==> config.mk <==
export PLATFORM = asap7
export DESIGN_NAME = condicionador_entradas
export DESIGN_NICKNAME = d
export VERILOG_FILES = /design/src/rtl/condicionador_entradas.sv
export SDC_FILE = /design/constraint.sdc
export NUM_CORES = 1
export LEC_CHECK = 0
export ABC_AREA = 1
export BUFFER_PORTS_ARGS = -buffer_cell BUFx2_ASAP7_75t_R
export CAP_MARGIN = 20
export CORE_ASPECT_RATIO = 1.75
export CORE_UTILIZATION = 55
export CORNER = TC
export DETAILED_ROUTE_END_ITERATION = 10
export PLACE_DENSITY = 0.85
export SLEW_MARGIN = 0
export SYNTH_ARGS = -nofsm -noshare
export SYNTH_HDL_FRONTEND = slang
export SYNTH_SLANG_ARGS = --single-unit
==> constraint.sdc <==
# times in ps, capacitances in fF
create_clock -name clk -period 430 [get_ports clk]
set_clock_uncertainty 15 [all_clocks]
set_input_delay 86 -clock clk [delete_from_list [all_inputs] [get_ports clk]]
set_output_delay 86 -clock clk [all_outputs]
set_load 10 [all_outputs]
==> src/rtl/condicionador_entradas.sv <==
// Input conditioning ahead of principal: 2-flop synchronisers, shared tick
// prescaler, per-channel debounce counters and a registered change strobe.
module condicionador_entradas #(
    parameter int unsigned TICK_DIV  = 1000,
    parameter int unsigned DEB_TICKS = 8
) (
    input  logic       clk,
    input  logic       rst,
    input  logic [1:0] e_raw,
    input  logic [3:0] p_raw,
    output logic       e1,
    output logic       e0,
    output logic       p3,
    output logic       p2,
    output logic       p1,
    output logic       p0,
    output logic       changed
);

    localparam int unsigned NCH = 6;
    localparam int unsigned CW  = $clog2(DEB_TICKS);
    // Keep the prescaler at least one bit wide so TICK_DIV=1 still elaborates.
    localparam int unsigned PW  = (TICK_DIV > 1) ? $clog2(TICK_DIV) : 1;

    localparam logic [PW-1:0] PRE_LAST = PW'(TICK_DIV - 1);
    localparam logic [CW-1:0] CNT_LAST = CW'(DEB_TICKS - 1);

    // Channel order: bit5=e1, bit4=e0, bit3..0=p3..p0.
    logic [NCH-1:0] raw;
    logic [NCH-1:0] sync1;
    logic [NCH-1:0] sync2;
    logic [NCH-1:0] cond;
    logic [NCH-1:0] mismatch;
    logic [NCH-1:0] update;
    logic [PW-1:0]  pre;
    logic           tick;
    logic [CW-1:0]  cnt [NCH];

    assign raw      = {e_raw, p_raw};
    assign tick     = (pre == PRE_LAST);
    assign mismatch = sync2 ^ cond;

    // Two-flop synchroniser for every raw input.
    always_ff @(posedge clk or posedge rst) begin
        if (rst) begin
            sync1 <= '0;
            sync2 <= '0;
        end else begin
            sync1 <= raw;
            sync2 <= sync1;
        end
    end

    // Sample-tick prescaler: counts 0..TICK_DIV-1, tick on the last count.
    always_ff @(posedge clk or posedge rst) begin
        if (rst) begin
            pre <= '0;
        end else if (tick) begin
            pre <= '0;
        end else begin
            pre <= pre + PW'(1);
        end
    end

    // A channel adopts its synchronised level on the tick that completes the window.
    always_comb begin
        update = '0;
        for (int unsigned i = 0; i < NCH; i++) begin
            update[i] = mismatch[i] && tick && (cnt[i] == CNT_LAST);
        end
    end

    // Debounce counters: any edge without a mismatch restarts the window.
    always_ff @(posedge clk or posedge rst) begin
        if (rst) begin
            cond <= '0;
            for (int unsigned i = 0; i < NCH; i++) begin
                cnt[i] <= '0;
            end
        end else begin
            for (int unsigned i = 0; i < NCH; i++) begin
                if (!mismatch[i]) begin
                    cnt[i] <= '0;
                end else if (tick) begin
                    if (cnt[i] == CNT_LAST) begin
                        cond[i] <= sync2[i];
                        cnt[i]  <= '0;
                    end else begin
                        cnt[i] <= cnt[i] + CW'(1);
                    end
                end
            end
        end
    end

    // Single-cycle strobe whenever any conditioned output takes a new value.
    always_ff @(posedge clk or posedge rst) begin
        if (rst) begin
            changed <= 1'b0;
        end else begin
            changed <= |update;
        end
    end

    assign {e1, e0, p3, p2, p1, p0} = cond;

endmodule
; Word-level counts from Yosys, hierarchy flattened
; Cells that the tools add are included.
[word_totals]
output_inout_bits = 7
reg_bits = 47
input_bits = 8
wordCells = 75
[op_classes]
n_mux = 19
n_reduce_logical = 19
eq_ne = 13
add_sub_neg = 7
n_bitwise = 1
[ops]
columns = operator, n
row1 = $mux 3, 18
row2 = $add 3x1->3 const B, 6
row3 = $eq 3x3->1 const B, 6
row4 = $reduce_and 3->1, 6
row5 = $logic_and 1x1->1, 12
row6 = $ne 2x1->1 const B, 6
row7 = $add 10x1->10 const B, 1
row8 = $eq 10x10->1 const B, 1
row9 = $mux 10, 1
row10 = $reduce_or 6->1, 1
row11 = $xor 6x6->6, 1

; Longest topological paths before layout
[logic_depth]
ltp_word = 4
depth_mapped = 7
depth_no_buf = 7

; Least setup slack after synthesis
; OpenSTA, ideal clock, no wires.
[synth_timing]
path_kind = register to register
startpoint = register pre[5]
endpoint = register cond[4]
synth_period_minus_slack_ps = 257.4
stages_incl_launch_ff = 8
arrival_time_ps = 220.6
setup_time_ps = 21.8
setup_slack_ps = 172.6
cell_sequence = DFFASRHQNx1 -> NOR2x2 -> AND2x4 -> NAND2x2 -> NOR2x2 -> BUFx12f -> AO21x1 -> NAND2x1
[synth_between]
elab_chain_cells = 2
[synth_lines]
columns = element, line
row1 = "start, declared", 35  ; logic [PW-1:0] pre;
row2 = "start signal, assigned", 61  ; pre <= pre + PW'(1);
row3 = $eq 10x10->1, 40  ; assign tick = (pre == PRE_LAST);
row4 = $reduce_and 3->1 (no line), n/a
row5 = "end signal, assigned by index", 86  ; cond[i] <= sync2[i];
row6 = "end, declared", 32  ; logic [NCH-1:0] cond;
; Every way passes these cells.
; A chain may end at the register's enable or synchronous reset.

; Worst setup path after layout
[layout_timing]
startpoint = register pre[0]
endpoint = register cnt[9] (netlist bit)
[layout_between]
elab_chain_cells = 2
[layout_lines]
columns = element, line
row1 = $eq 10x10->1, 40
row2 = $ne 2x1->1 (no line), n/a
row3 = "end signal, assigned by index", 89  ; cnt[i] <= cnt[i] + CW'(1);
row4 = "end, declared", 37  ; logic [CW-1:0] cnt [NCH];
; Every way passes these cells.

==> qor.txt <==
hold slack final - 7.930 ps
max_slew headroom - 0.3548
row cnt - 39
# DRC - 0
TritonCTS clock tree - built
Post-Route Setup TNS - 0 ps
Util after Layout - 0.6557
status - complete, no violations
share of flip-flops with an asynchronous set or reset - 1.000
CTS clk-pin slew, worst paths - 38 ps
total core area - 63.69 sq um
CTS sink cnt - 47
mapped cell area - 35.95 sq um
root buf cell - BUFx2
clock network power share - 0.422
beginning of the worst hold path - p_raw[2]
Hold Path Class - primary input to register
Syn Area/Cell - 0.1511 sq um
post-synth top area share - 0.4955
Max Slew Vio Count - 0
post-synthesis cell type count - 22
vias in the first global route - 2,045
Logic pwr share - 0.078
PortBufs - 14
routed vias/inst - 5.303
Tmin final - 325.9 ps
Crit Path Max Fanout - 22
Setup CP Type - register to register
RSZ-0062 raised after global routing - false
FF+latch count, synth - 47
Critical Path Source Type - register
Area growth syn-to-layout - 16.14%
Pwr Total - 0.1639 mW
H-tree levels - 2
Max-cap violations - 0
Clk Latency, worst-skew pair - 57 ps
number of antenna-violating nets in the routed design - 0
total grt overflow - 0
Die X - 8.111 microns
Synth top cells by count - DFFASRHQNx1 (47), INVx1 (43), NAND2x1 (34), NOR2x1 (23), XOR2x2 (14)
final setup fails - 0
CTS buffer count - 5
CP Data Required Time - 455 ps
cell leakage power - 25.95 nW
DP HPWL - 364.9 microns
Setup crit start - pre[0]
ys flop type - DFFASRHQNx1
Synth Warn # - 1
first-pass GRT wire length - 857 microns
Fillers - 340
Ports - 15
reg-to-reg critical path startpoint - pre[0]
Max Clk Rate - 3.068 GHz
n_diodes - 0
Cell Int Power - 0.1144 mW
die area - 103.0 sq um
First-pass DRT Iterations - 2
Vias - 2,031
top cells by area, synth - DFFASRHQNx1 (50%), NAND2x1 (8.3%), XOR2x2 (6.2%)
detailed router's first-iteration violation count - 37
overall routing resource usage - 0.06522
pin count of the biggest net entering global routing - 48
Worst setup EP type - register
nets - 312
most common cell in the synthesized netlist - DFFASRHQNx1
GP Congestion - 0.4921
Synth Instances - 238
buffer depth of the longest clock path - 2
worst reg2reg setup slack - 104 ps
Hold Vio Cnt, Final - 0
slew of the pin with the lowest slew margin - 206.5 ps
sequential area share after synthesis - 0.4955
PwrDens - 3925 nW/um^2
worst endpoint data arrival time - 351 ps
Switch Pwr - 0.04947 mW
Synth area leader - DFFASRHQNx1
routed wire length - 485 microns
Peak VDD IR - 1.191 mV
sw frac - 0.3018
share of layout cells above drive strength 1 - 0.1869
starting density of the core - 0.5646
Final Cycle Share - 0.7580
Reg power frac - 0.501
Die Y-Extent - 12.69 microns
WL per Instance - 1.266 microns
worst max-delay path, stage by stage (launching register included):
cell and delay, ps:
DFFASRHQNx1 88, NOR3x2 28, NAND2x1 20, NOR2x2 50, INVx2 54, NAND2x1 22
AND3x1 26
registers in the layout (all words and copies together), names as in the netlist:
name,flops
cnt,18
sync2,6
pre,10
cond,6
changed,1
sync1,6
cells by family (layout without fill, tap and decap cells):
logic type / count (synthesis) / count (layout) / share of synthesized area
and+or+nand+nor: 95 / 95 / 0.2774
xor gates and xnor gates: 14 / 14 / 0.06245
other: 1 / 47 / 0.001217
AOI/OAI and AO/OA: 33 / 33 / 0.09489
buffers and inverters: 48 / 69 / 0.06853
DFF: 47 / 47 / 0.4955
timing repair:
item | in CTS | in global routing
hold buffers | 0 | 3
setup buffers | 0 | 0
gates resized for setup | 0 | 0
endpoints found under the hold margin | 0 | 3
per-stage QoR:
stage / instances / worst slack [ps] / instance area (sq um)
after floorplan: 284 / 172.6 / 37.97
after global placement: 372 / 115.9 / 40.75
after detailed placement: 372 / 109.5 / 40.75
after CTS: 380 / 104.4 / 41.54
after global routing: 383 / 86.62 / 41.76
final: 383 / 104.1 / 41.76
final timing paths:
| check | endpoint | cells past startpoint |
|---|---|---|
| min in group asynchronous | sync1[4] | 2 |
| worst max-delay path | cnt[9] | 6 |
| worst max register to register | cnt[9] | 6 |
| max in group asynchronous | sync2[0] | 2 |
| worst min-delay path | sync1[2] | 1 |
| worst min register to register | sync2[5] | 1 |
cell usage in the layout, fill, tap and decap left out, drive strengths merged:
master	netlist	final
NOR2	26	26
NAND2	35	35
AND3	12	12
OR2	1	1
XOR2	14	14
NAND3	12	12
AND2	4	4
INV	44	44
OAI21	5	5
AOI21	10	10
TIEHI	1	47
DFFASRHQN	47	47
OA21	6	6
AO21	12	12
BUF	4	25
NOR3	5	5
power groups by stage:
stage	Sequential (mW)	Clock [mW]	Combinational [mW]
2_1_floorplan	0.0851	0	0.0102
3_3_place_gp	0.0851	0	0.0121
3_5_place_dp	0.0851	0	0.0122
4_1_cts	0.0820	0.0705	0.0122
5_1_grt	0.0821	0.0742	0.0138
6_report	0.0821	0.0691	0.0127
per-layer routing:
layer,track usage,wire (microns),vias up
M1,-,-,810
M2,0.1089,153,1150
M3,0.1544,290,50
M4,0.02601,24,21
M5,0.02689,16,0
M6,0,0,0
M7,0,0,-
layout make-up:
class / count / area [sq um] / area share
flip-flops and latches: 47 / 17.82 / 0.4267
inverters: 44 / 1.954 / 0.04679
clock buffers: 8 / 0.7873 / 0.01885
repair buffers: 17 / 1.239 / 0.02968
well taps: 78 / 2.274 / 0.05447
multi-input cells: 142 / 15.63 / 0.3743
tie cells: 47 / 2.056 / 0.04923
(Power assumes the default switching activity.)
